[src/rtl/test_pkg.sv]
// Shared definitions for the packet router: FSM states, the default
// broadcast destination ID and the width of the destination field.
package test_pkg;

    typedef enum logic [1:0] {
        ST_IDLE = 2'd0,
        ST_POP  = 2'd1,
        ST_PUSH = 2'd2
    } state_t;

    localparam int          DEST_W   = 8;
    localparam logic [7:0]  BCAST_ID = 8'hFF;

endpackage

[src/rtl/test_if.sv]
// Device-side bus of the router.
// pndng/D_pop : per-device "packet pending" flags and FWFT head packets
// pop         : per-device dequeue pulse
// push/D_push : per-device delivery pulse and delivered packet
// master = device side, slave = router side.
interface test_if #(
    parameter int devices = 4,
    parameter int width   = 16
);
    logic [devices-1:0]       pndng;
    logic [devices*width-1:0] D_pop;
    logic [devices-1:0]       pop;
    logic [devices-1:0]       push;
    logic [devices*width-1:0] D_push;

    modport master (
        output pndng, D_pop,
        input  pop, push, D_push
    );

    modport slave (
        input  pndng, D_pop,
        output pop, push, D_push
    );
endinterface

[src/rtl/test_rr_arbiter.sv]
// Combinational round-robin selector.
// i_req : request vector, i_ptr : index with highest priority
// o_sel : first requesting index at or after i_ptr (mod N), o_valid : any request
module rr_arbiter #(
    parameter int N = 4,
    localparam int PW = $clog2(N)
) (
    input  logic [N-1:0]  i_req,
    input  logic [PW-1:0] i_ptr,
    output logic [PW-1:0] o_sel,
    output logic          o_valid
);
    int w_idx;

    // Scan from the farthest offset down to offset 0 so that the
    // nearest requester at or after the pointer is the last one written.
    always_comb begin
        o_sel   = '0;
        o_valid = 1'b0;
        w_idx   = 0;
        for (int k = N - 1; k >= 0; k--) begin
            w_idx = (int'(i_ptr) + k) % N;
            if (i_req[w_idx[PW-1:0]]) begin
                o_sel   = w_idx[PW-1:0];
                o_valid = 1'b1;
            end
        end
    end
endmodule

[src/rtl/test.sv]
// Round-robin packet router: pops one packet from a pending device,
// then pushes it to the device(s) named by its destination ID.
// clk, reset (async, active-high), bus (test_if.slave: pndng, D_pop in;
// pop, push, D_push out). All bus outputs are registered.
module test
    import test_pkg::*;
#(
    parameter int         devices   = 4,
    parameter int         width     = 16,
    parameter logic [7:0] broadcast = BCAST_ID
) (
    input  logic   clk,
    input  logic   reset,
    test_if.slave  bus
);
    localparam int PW = $clog2(devices);

    state_t                   r_state, w_state_n;
    logic [devices-1:0]       r_pop, w_pop_n;
    logic [devices-1:0]       r_push, w_push_n;
    logic [devices*width-1:0] r_dpush, w_dpush_n;
    logic [width-1:0]         r_buf, w_buf_n;
    logic [PW-1:0]            r_src, w_src_n;
    logic [PW-1:0]            r_ptr, w_ptr_n;
    logic [PW-1:0]            w_sel;
    logic                     w_valid;

    rr_arbiter #(.N(devices)) u_arb (
        .i_req   (bus.pndng),
        .i_ptr   (r_ptr),
        .o_sel   (w_sel),
        .o_valid (w_valid)
    );

    // Out-of-range destinations and self-addressed packets give an
    // empty mask, so the packet is silently dropped.
    function automatic logic [devices-1:0] target_mask(
        input logic [DEST_W-1:0] dest,
        input logic [PW-1:0]     src
    );
        logic [devices-1:0] m;
        m = '0;
        if (dest == broadcast) begin
            m      = '1;
            m[src] = 1'b0;
        end else if (int'(dest) < devices && dest != DEST_W'(src)) begin
            m[dest[PW-1:0]] = 1'b1;
        end
        return m;
    endfunction

    always_ff @(posedge clk or posedge reset) begin
        if (reset) begin
            r_state <= ST_IDLE;
            r_pop   <= '0;
            r_push  <= '0;
            r_dpush <= '0;
            r_buf   <= '0;
            r_src   <= '0;
            r_ptr   <= '0;
        end else begin
            r_state <= w_state_n;
            r_pop   <= w_pop_n;
            r_push  <= w_push_n;
            r_dpush <= w_dpush_n;
            r_buf   <= w_buf_n;
            r_src   <= w_src_n;
            r_ptr   <= w_ptr_n;
        end
    end

    always_comb begin
        w_state_n = r_state;
        w_pop_n   = '0;
        w_push_n  = '0;
        w_dpush_n = r_dpush;
        w_buf_n   = r_buf;
        w_src_n   = r_src;
        w_ptr_n   = r_ptr;
        unique case (r_state)
            ST_IDLE: begin
                if (w_valid) begin
                    w_buf_n        = bus.D_pop[int'(w_sel)*width +: width];
                    w_src_n        = w_sel;
                    w_pop_n[w_sel] = 1'b1;
                    w_state_n      = ST_POP;
                end
            end
            ST_POP: begin
                w_push_n  = target_mask(r_buf[width-1 -: DEST_W], r_src);
                w_dpush_n = {devices{r_buf}};
                w_state_n = ST_PUSH;
            end
            ST_PUSH: begin
                if (r_src == PW'(devices - 1))
                    w_ptr_n = '0;
                else
                    w_ptr_n = r_src + PW'(1);
                w_state_n = ST_IDLE;
            end
            default: begin
                w_state_n = ST_IDLE;
            end
        endcase
    end

    assign bus.pop    = r_pop;
    assign bus.push   = r_push;
    assign bus.D_push = r_dpush;
endmodule

[src/flat_wrapper.sv]
// flat-port wrapper written by rule: the top's interface ports become plain ports
module test_flat import test_pkg::*;
#(
    parameter int         devices   = 4,
    parameter int         width     = 16,
    parameter logic [7:0] broadcast = BCAST_ID
)
  (clk, reset, bus_pndng, bus_D_pop, bus_pop, bus_push, bus_D_push);
  test_if #(.devices(devices), .width(width)) bus_i ();
  input  logic clk;
  input  logic reset;
  input wire logic [$bits(bus_i.pndng)-1:0] bus_pndng;
  input wire logic [$bits(bus_i.D_pop)-1:0] bus_D_pop;
  output wire logic [$bits(bus_i.pop)-1:0] bus_pop;
  output wire logic [$bits(bus_i.push)-1:0] bus_push;
  output wire logic [$bits(bus_i.D_push)-1:0] bus_D_push;
  assign bus_i.pndng = bus_pndng;
  assign bus_i.D_pop = bus_D_pop;
  assign bus_pop = bus_i.pop;
  assign bus_push = bus_i.push;
  assign bus_D_push = bus_i.D_push;
  test #(.devices(devices), .width(width), .broadcast(broadcast)) u_core (.clk(clk), .reset(reset), .bus(bus_i));
endmodule
[config.mk]
export PLATFORM = asap7
export DESIGN_NAME = test_flat
export DESIGN_NICKNAME = d
export VERILOG_FILES = /design/src/rtl/test_pkg.sv /design/src/rtl/test_if.sv /design/src/rtl/test_rr_arbiter.sv /design/src/rtl/test.sv /design/src/flat_wrapper.sv
export SDC_FILE = /design/constraint.sdc
export NUM_CORES = 1
export LEC_CHECK = 0
export BUFFER_PORTS_ARGS = -buffer_cell BUFx2_ASAP7_75t_R
export CAP_MARGIN = 30
export CORE_ASPECT_RATIO = 1.1
export CORE_MARGIN = 0.75
export CORE_UTILIZATION = 40
export CORNER = TC
export DETAILED_ROUTE_END_ITERATION = 8
export PLACE_DENSITY_LB_ADDON = 0.2
export SETUP_SLACK_MARGIN = 2.0
export SYNTH_ARGS = -nofsm -noshare
export SYNTH_HDL_FRONTEND = slang
export SYNTH_SLANG_ARGS = --single-unit
[constraint.sdc]
# times in ps, capacitances in fF
create_clock -name clk -period 620 [get_ports clk]
set_input_delay 62 -clock clk [delete_from_list [all_inputs] [get_ports clk]]
set_output_delay 62 -clock clk [all_outputs]
set_load 5 [all_outputs]
==> results of run 1 <==
==> layer usage <==
layer	part of all wire (%)	up-vias	track usage, %
M2	41	1602	16.4
M3	42	221	12.9
M4	10	71	2.62
M7	0	-	0
M6	0	0	0
M1	-	1249	-
M5	6.6	0	3.53
==> where the power goes <==
group	internal (W)	total, W	switching, W
Combinational	0.000169	0.000422	0.000253
Clock	0.0000219	0.0000483	0.0000264
Sequential	0.000141	0.000167	0.0000265
==> cells in the mapped netlist <==
| cell type | n | share of area [%] |
|---|---|---|
| XOR2x2 | 2 | 0.77 |
| OR3x1 | 12 | 2.5 |
| AOI21x1 | 1 | 0.28 |
| INVx1 | 45 | 4.7 |
| OA22x2 | 1 | 0.35 |
| OR4x1 | 1 | 0.25 |
| AND4x1 | 4 | 0.98 |
| AND2x2 | 51 | 11 |
| TIEHIx1 | 1 | 0.11 |
| OA21x2 | 27 | 6.6 |
| AOI221x1 | 1 | 0.49 |
| INVx5 | 1 | 0.25 |
| BUFx2 | 57 | 10 |
| AO221x1 | 16 | 5.6 |
| BUFx6f | 1 | 0.35 |
| OA211x2 | 3 | 0.84 |
| NAND2x1 | 7 | 1.5 |
| DFFASRHQNx1 | 46 | 42 |
| BUFx3 | 4 | 0.84 |
| AO32x1 | 2 | 0.56 |
| AO221x2 | 1 | 0.39 |
| AO21x1 | 32 | 6.7 |
| NAND3x2 | 1 | 0.70 |
| AND2x4 | 1 | 0.35 |
| NOR2x1 | 7 | 1.5 |
| AND3x1 | 4 | 0.84 |
==> cells by family after synthesis <==
| kind of cell | after synthesis |
|---|---|
| AOI/OAI and AO/OA | 84 |
| xor gates and xnor gates | 2 |
| buffers and inverters | 108 |
| DFF | 46 |
| other | 1 |
| and+or+nand+nor | 88 |
==> critical path, cell delays in order, from the launching register on <==
cell	delay, ps
DFFASRHQNx1	79
INVx1	61
NOR2x1	99
OA211x2	80
==> per-stage QoR <==
stage	hold slack [ps]	setup slack (ps)	cells	util [%]	total power [W]
detailed placement	70.4	300	532	50.4	0.000596
global placement	67.4	307	532	50.4	0.000593
finish	40.3	296	540	51.2	0.000637
floorplan	65.0	340	374	-	0.000550
global route	36.8	279	540	51.2	0.000661
CTS	39.3	296	540	51.2	0.000643
==> registers in the layout (all words and copies together) (netlist names) <==
signal and cells:
u_core.r_src 2, u_core.bus.push 4, u_core.r_state 2, u_core.bus.pop 4, u_core.r_buf 16, u_core.r_ptr 2
u_core.bus.D_push 16
==> how the worst max path moves through the flow <==
stage | cells after the start | start | endpoint
after floorplan | 7 | u_core.r_ptr[1] | u_core.r_buf[1]
after global placement | 3 | u_core.r_state[1] | u_core.bus.push[0]
after global routing | 3 | u_core.r_state[1] | u_core.bus.push[0]
after CTS | 3 | u_core.r_state[0] | u_core.r_buf[1]
final | 3 | u_core.r_state[1] | u_core.bus.push[0]
after detailed placement | 3 | u_core.r_state[0] | u_core.r_buf[1]
==> layout make-up <==
| type | instances | area [sq um] | share of cell area [%] |
|---|---|---|---|
| Multi-Input combinational cell | 174 | 17.5 | 33.3 |
| Sequential cell | 46 | 17.4 | 33.2 |
| Timing Repair Buffer | 142 | 10.4 | 19.8 |
| Tap cell | 78 | 2.27 | 4.34 |
| Inverter | 46 | 2.08 | 3.98 |
| Tie cell | 46 | 2.01 | 3.84 |
| Clock buffer | 8 | 0.816 | 1.56 |
==> reports/qor.yml, run 1 <==
timing:
  final_hold_viol_count: 0
  rsz0062_at_grt: "false"
  worst_slew_pin_slew_ps: 197
  finalCriticalPeriod_ps: 324
  slew_viol_final: 0
  max_slew_margin_pct: 38.4
  max_freq_mhz: 3080
  clock_skew_ps: 5.06
  timing.setup.tns_ps: 0
  post-route-period-util_pct: 52.3
  setup-violations-final: 0
synth:
  seq_area_frac_synth_pct: 41.9
  synth_compound_area_share_pct: 21.8
  yosys.cell_types.count: 26
  synth_comb_area_leader: "compound AO/OA/AOI/OAI gates"
  syn-instance-count: 329
  synthAdderAreaFrac_pct: 0
  yosys_register_bits: 46
  synth_area_sq_um: 41.7
  syn_area_per_cell_sq_um: 0.127
  synthSimpleGateAreaFrac_pct: 19.3
  yosysWarnings: 1
  synth_xor_area_share_pct: 0.770
job:
  cap_viol_max_count: 0
worst_hold_path:
  hp-start: "bus_D_pop[37]"
  worstHoldPathCells: 3
  hold_path_class: "in -> reg"
  worstHoldEndpoint: "u_core.r_buf[5]"
clocking:
  cts_tree: "built"
  clock_path_buffers: 2
  clk_pin_slew_worst_paths_ps: 40
  cts_htree_levels: 2
  ctsResizeCount: 0
  cts_made_buffers: 5
  cts_setup_buffers: 0
  cts_hold_buf: 0
  root_buffer: "BUFx2"
  clkSinkCount: 46
  clk_latency_ps: 56
die:
  die_x_um: 11.2
  die_y_um: 12.2
  start_util_pct: 40.7
  die_area_sq_um: 137
  ios: 142
  rows: 39
  coreArea_sq_um: 102
final_layout:
  mostFrequentLayoutCell: "BUFx2"
  layout_common_cells: "147 x BUFx2, 51 x AND2x2, 46 x DFFASRHQNx1, 46 x TIEHIx1, 44 x INVx1"
  drive_gt1_share_pct: 51.7
  fill_cells: 597
  diodes: 0
  area_growth_pct: 25.9
  stdcell_area_sq_um: 52.4
  nets: 531
route:
  drt-total-wl_um: 819
  drt_pass1_iterations: 4
  m2Wirelength_um: 334
  route.m4.wl_um: 85
  wl_per_cell_um: 1.52
  ant_nets: 0
  route.m3.wl_um: 346
  drc: 0
  drt-initial-drc-count: 53
  via_per_inst: 5.82
  num_vias: 3143
placement:
  postPlaceCellArea_sq_um: 51.6
  gp_congestion: 0.543
  dp_hpwl_um: 662
  io_buffers: 141
worst_setup_path:
  startpoint_type: "flop"
  crit_arrival_ps: 375
  rrSetupSlack_ps: 296
  crit_type: "reg -> reg"
  r2r_end: "u_core.bus.push[0]"
  critPathRequiredTime_ps: 671
  r2r-start: "u_core.r_state[1]"
  end_kind: "flop"
  rr_worst_depth: 3
  cp_max_fo: 25
power_and_ir_drop:
  ir_drop_mv: 3.78
  power.leakage_nw: 35.6
  powerDensity_mw_per_mm2: 12200
global_route:
  overflow: 0
  grt_pass1_wl_um: 1300
  first_global_vias: 3030
  globalRouteTotalUtil_pct: 7.14
  grt_max_degree: 47
run_status:
  outcome: "finished clean"
Note: power is estimated with default switching activity, not from simulation.
==> inputs of run 2 (changes only) <==
Clock period 620 ps to 330 ps, I/O delays scaled along.
==> run 2 against run 1 <==
Compared with the run above:
- utilization rose by 0.23 points
- sequential power grew 86%
- non-clock buffer count up 5
- highest routed layer unchanged
- largest power group unchanged
==> reports/qor.yml, run 2 (synthesis gave the netlist of run 1 again) <==
run_status:
  outcome: "finished clean"  # unchanged
global_route:
  overflow: 0  # unchanged
  first_global_vias: 3065  # was 3030
  grt_pass1_wl_um: 1320  # was 1300 um
  globalRouteTotalUtil_pct: 7.38  # was 7.14%
  grt_max_degree: 47  # unchanged
timing:
  timing.setup.tns_ps: 0  # unchanged
  max_freq_mhz: 3270  # was 3080 MHz
  final_hold_viol_count: 0  # unchanged
  worst_slew_pin_slew_ps: 208  # was 197 ps
  finalCriticalPeriod_ps: 306  # was 324 ps
  max_slew_margin_pct: 35.1  # was 38.4%
  setup-violations-final: 0  # unchanged
  clock_skew_ps: 5.49  # was 5.06 ps
  post-route-period-util_pct: 92.7  # was 52.3%
  slew_viol_final: 0  # unchanged
  rsz0062_at_grt: "false"  # unchanged
final_layout:
  drive_gt1_share_pct: 52.1  # was 51.7%
  stdcell_area_sq_um: 52.7  # was 52.4 sq um
  diodes: 0  # unchanged
  mostFrequentLayoutCell: "BUFx2"  # unchanged
  multi_input_area_sq_um: 17.5  # unchanged
  fill_cells: 612  # was 597
  finish.utilization_pct: 51.5  # was 51.2%
  area_growth_pct: 26.5  # was 25.9%
  regArea_sq_um: 17.4  # unchanged
  layout.cells.non_filler: 544  # was 540
  layout_common_cells: "146 x BUFx2, 51 x AND2x2, 46 x DFFASRHQNx1, 46 x TIEHIx1, 44 x INVx1"  # was 147 x BUFx2, 51 x AND2x2, 46 x DFFASRHQNx1, 46 x TIEHIx1, 44 x INVx1
  nets: 536  # was 531
worst_setup_path:
  crit_arrival_ps: 345  # was 375 ps
  startpoint_type: "flop"  # unchanged
  end_kind: "flop"  # unchanged
  critPathRequiredTime_ps: 369  # was 671 ps
  cp_max_fo: 35  # was 25
  crit_type: "reg -> reg"  # unchanged
placement:
  dp_cells: 537  # was 532
  gp_congestion: 0.568  # was 0.543
  postPlaceCellArea_sq_um: 52.1  # was 51.6 sq um
  dp_hpwl_um: 669  # was 662 um
  io_buffers: 141  # unchanged
die:
  start_util_pct: 40.7  # unchanged
  die_y_um: 12.2  # unchanged
  coreArea_sq_um: 102  # unchanged
  die_area_sq_um: 137  # unchanged
  rows: 39  # unchanged
  ios: 142  # unchanged
  die_x_um: 11.2  # unchanged
power_and_ir_drop:
  power.leakage_nw: 35.8  # was 35.6 nW
  ir_drop_mv: 6.86  # was 3.78 mV
  powerDensity_mw_per_mm2: 22700  # was 12200 mW/mm^2
clocking:
  cts_tree: "built"  # unchanged
  clk_latency_ps: 57  # was 56 ps
  cts_made_buffers: 5  # unchanged
  clk_pin_slew_worst_paths_ps: 39  # was 40 ps
  clock_path_buffers: 2  # unchanged
  cts_setup_buffers: 0  # unchanged
  cts_hold_buf: 0  # unchanged
  ctsResizeCount: 0  # unchanged
  clkSinkCount: 46  # unchanged
  root_buffer: "BUFx2"  # unchanged
  cts_htree_levels: 2  # unchanged
job:
  cap_viol_max_count: 0  # unchanged
route:
  drc: 0  # unchanged
  drt-total-wl_um: 820  # was 819 um
  drt_pass1_iterations: 4  # unchanged
  num_vias: 3156  # was 3143
  drt-initial-drc-count: 72  # was 53
  ant_nets: 0  # unchanged
  via_per_inst: 5.80  # was 5.82
  wl_per_cell_um: 1.51  # was 1.52 um
worst_hold_path:
  hold_path_class: "in -> reg"  # unchanged
run 2: cell count changes in the layout (fill, tap and decap cells not counted), sizes merged:
cell | previous run | this run
BUF | 150 | 153
INV | 46 | 47
run 2: final cells by class:
| class | instances | area share (%) |
|---|---|---|
| Tie cell | 46 | 3.82 |
| Clock inverter | 1 | 0.138 |
| Timing Repair Buffer | 147 | 20.5 |
| Multi-Input combinational cell | 174 | 33.1 |
| Inverter | 46 | 3.96 |
| Tap cell | 78 | 4.32 |
| Sequential cell | 46 | 33.1 |
| Clock buffer | 6 | 1.02 |
run 2: power by group:
group | total (W) | internal (W) | leakage, nW | switching, W
Sequential | 0.000310 | 0.000264 | 7.85 | 0.0000452
Combinational | 0.000808 | 0.000326 | 27.3 | 0.000482
Clock | 0.0000773 | 0.0000269 | 0.657 | 0.0000504
run 2: final timing paths:
path / start / endpoint / slack [ps] / cells past startpoint
worst max-delay path: u_core.r_ptr[1] / u_core.r_buf[2] / 24 / 7
worst min register to register: u_core.r_buf[6] / u_core.bus.D_push[54] / 64 / 2
worst min-delay path: bus_D_pop[43] / u_core.r_buf[11] / 11 / 3
min in group asynchronous: reset / u_core.bus.D_push[48] / 12 / 2
worst max register to register: u_core.r_ptr[1] / u_core.r_buf[2] / 24 / 7
max in group asynchronous: reset / u_core.bus.D_push[51] / 266 / 2
run 2: worst max-delay path: stages, from the launching register on:
cell and delay (ps):
DFFASRHQNx1 81, AND2x2 32, AO21x1 25, AOI221x1 17, BUFx3 44, AND2x2 34
AO21x1 15, AO221x1 27
run 2: stage by stage:
stage / hold slack (ps) / setup slack (ps) / power, W
global route: 5.72 / 14.1 / 0.00124
global placement: 67.1 / 37.8 / 0.00112
finish: 10.8 / 24.1 / 0.00119
floorplan: 62.1 / 49.7 / 0.00103
detailed placement: 70.2 / 30.4 / 0.00113
CTS: 9.29 / 26.5 / 0.00120
run 2: routing by layer:
metal	global-route usage, %	wire length, um
M6	0	0
M3	13.9	353
M5	3.47	52
M7	0	0
M2	16.3	334
M4	2.83	79
==> inputs of run 3 (changes only) <==
Settings changed: CORE_UTILIZATION 40 to 49.
==> run 3 against run 2 <==
Compared with the run above:
- sequential power about the same
- routed wire length down 2.6%
- combinational power about the same
- die area down 16%
- hold slack better by 2.0 ps
- critical path depth down 1
- first-iteration DRC count down 39%
- utilization up 12 points
- sequential cell count unchanged
- setup slack worse by 2.0 ps
- power up 1.0%
- final cell count down 1.5%
- critical path type unchanged
- critical endpoint is now u_core.r_buf[9]
- largest cell class unchanged
==> reports/qor.yml, run 3 (synthesis gave the netlist of run 1 again) <==
run_status:
  outcome: "finished clean"  # unchanged
final_layout:
  mostFrequentLayoutCell: "BUFx2"  # unchanged
  nets: 535  # was 536
  area_growth_pct: 26.2  # was 26.5%
  diodes: 0  # unchanged
  drive_gt1_share_pct: 52.1  # unchanged
  layout_common_cells: "147 x BUFx2, 51 x AND2x2, 46 x DFFASRHQNx1, 46 x TIEHIx1, 44 x INVx1"  # was 146 x BUFx2, 51 x AND2x2, 46 x DFFASRHQNx1, 46 x TIEHIx1, 44 x INVx1
placement:
  gp_congestion: 0.568  # unchanged
  io_buffers: 141  # unchanged
  dp_hpwl_um: 654  # was 669 um
route:
  ant_nets: 0  # unchanged
  drt_pass1_iterations: 3  # was 4
  wl_per_cell_um: 1.49  # was 1.51 um
  drc: 0  # unchanged
  drt-initial-drc-count: 44  # was 72
  drt-total-wl_um: 799  # was 820 um
  via_per_inst: 5.89  # was 5.80
  num_vias: 3158  # was 3156
global_route:
  grt_max_degree: 47  # unchanged
  overflow: 0  # unchanged
  grt_pass1_wl_um: 1340  # was 1320 um
  first_global_vias: 3113  # was 3065
  globalRouteTotalUtil_pct: 8.77  # was 7.38%
timing:
  clock_skew_ps: 5.32  # was 5.49 ps
  max_freq_mhz: 3250  # was 3270 MHz
  worst_slew_pin_slew_ps: 196  # was 208 ps
  finalCriticalPeriod_ps: 308  # was 306 ps
  max_slew_margin_pct: 38.7  # was 35.1%
  whs_ps: 12.9  # was 10.8 ps
  setup-violations-final: 0  # unchanged
  timing.setup.tns_ps: 0  # unchanged
  post-route-period-util_pct: 93.3  # was 92.7%
  final_hold_viol_count: 0  # unchanged
  slew_viol_final: 0  # unchanged
  rsz0062_at_grt: "false"  # unchanged
power_and_ir_drop:
  ir_drop_mv: 5.44  # was 6.86 mV
  internal-power_w: 0.000629  # was 0.000617 W
  powerDensity_mw_per_mm2: 23000  # was 22700 mW/mm^2
  comb_power_share_pct: 66.8  # was 67.6%
  clkPwrFrac_pct: 7.5  # was 6.5%
  seq_power_share_pct: 25.6  # was 25.9%
  power.leakage_nw: 36.0  # was 35.8 nW
  swShare_pct: 47.9  # was 48.3%
  netSwitchingPower_w: 0.000578  # about the same
die:
  start_util_pct: 50.4  # was 40.7%
  ios: 142  # unchanged
  die_area_sq_um: 115  # was 137 sq um
  die_x_um: 10.3  # was 11.2 um
  rows: 35  # was 39
  coreArea_sq_um: 82.7  # was 102 sq um
  die_y_um: 11.2  # was 12.2 um
clocking:
  cts_made_buffers: 5  # unchanged
  cts_hold_buf: 0  # unchanged
  cts_htree_levels: 2  # unchanged
  cts_tree: "built"  # unchanged
  clk_latency_ps: 55  # was 57 ps
  clk_pin_slew_worst_paths_ps: 39  # about the same
  clkSinkCount: 46  # unchanged
  ctsResizeCount: 0  # unchanged
  cts_setup_buffers: 0  # unchanged
  root_buffer: "BUFx2"  # unchanged
  clock_path_buffers: 2  # unchanged
worst_setup_path:
  crit_type: "reg -> reg"  # unchanged
  crit_arrival_ps: 345  # about the same
  startpoint_type: "flop"  # unchanged
  cp_max_fo: 19  # was 35
  end_kind: "flop"  # unchanged
  critPathRequiredTime_ps: 368  # was 369 ps
job:
  cap_viol_max_count: 0  # unchanged
worst_hold_path:
  hold_path_class: "in -> reg"  # unchanged
run 3: cell types whose count changed in the layout (fill, tap and decap cells not counted):
| cell | change |
|---|---|
| BUFx10 | +1 |
| BUFx2 | +1 |
| BUFx3 | -1 |
| INVx3 | -1 |
run 3: metal layers:
metal  vias up  wire (um)  global-route usage, %  share of wire (%)
M1        1257          -                      -                  -
M2        1616        330                   20.6                 41
M3         217        348                   16.3                 44
M4          68         69                   2.55                8.6
M5           0         51                   3.84                6.4
M6           0          0                      0                  0
M7           -          0                      0                  0
run 3: final timing paths:
kind | startpoint | end | slack (ps) | cells past startpoint
worst max-delay path | u_core.r_ptr[1] | u_core.r_buf[9] | 22 | 6
worst min-delay path | bus_D_pop[37] | u_core.r_buf[5] | 13 | 3
worst max register to register | u_core.r_ptr[1] | u_core.r_buf[9] | 22 | 6
worst min register to register | u_core.r_buf[2] | u_core.bus.D_push[50] | 65 | 2
max in group asynchronous | reset | u_core.r_buf[9] | 271 | 2
min in group asynchronous | reset | u_core.bus.D_push[51] | 16 | 2
run 3: power groups by stage:
| stage | Clock [W] | Sequential, W | Combinational (W) |
|---|---|---|---|
| final | 0.0000910 | 0.000309 | 0.000806 |
| after global routing | 0.0000964 | 0.000314 | 0.000843 |
| after CTS | 0.0000920 | 0.000310 | 0.000812 |
| after detailed placement | 0 | 0.000316 | 0.000811 |
| after global placement | 0 | 0.000315 | 0.000801 |
| after floorplan | 0 | 0.000307 | 0.000727 |
run 3: stage by stage:
stage	utilization [%]	cell area (sq um)	cells	power (W)	setup slack [ps]
floorplan	-	43.6	374	0.00103	49.7
global placement	62.6	51.7	528	0.00112	38.2
detailed placement	62.6	51.7	528	0.00113	29.3
CTS	63.6	52.6	536	0.00121	23.9
global route	63.6	52.6	536	0.00125	12.0
finish	63.6	52.6	536	0.00121	22.1
run 3: worst max-delay path: stages (launching register included):
cell         delay [ps]
DFFASRHQNx1          81
INVx1                25
AO21x1               25
AO221x2              57
BUFx3                44
AO21x1               25
AO221x1              27
run 3: area by class of cell:
cell class,count,area [sq um]
Fill cell,503,30.1
Multi-Input combinational cell,174,17.5
Sequential cell,46,17.4
Timing Repair Buffer,146,10.7
Inverter,46,2.08
Tap cell,70,2.04
Tie cell,46,2.01
Clock buffer,8,0.816
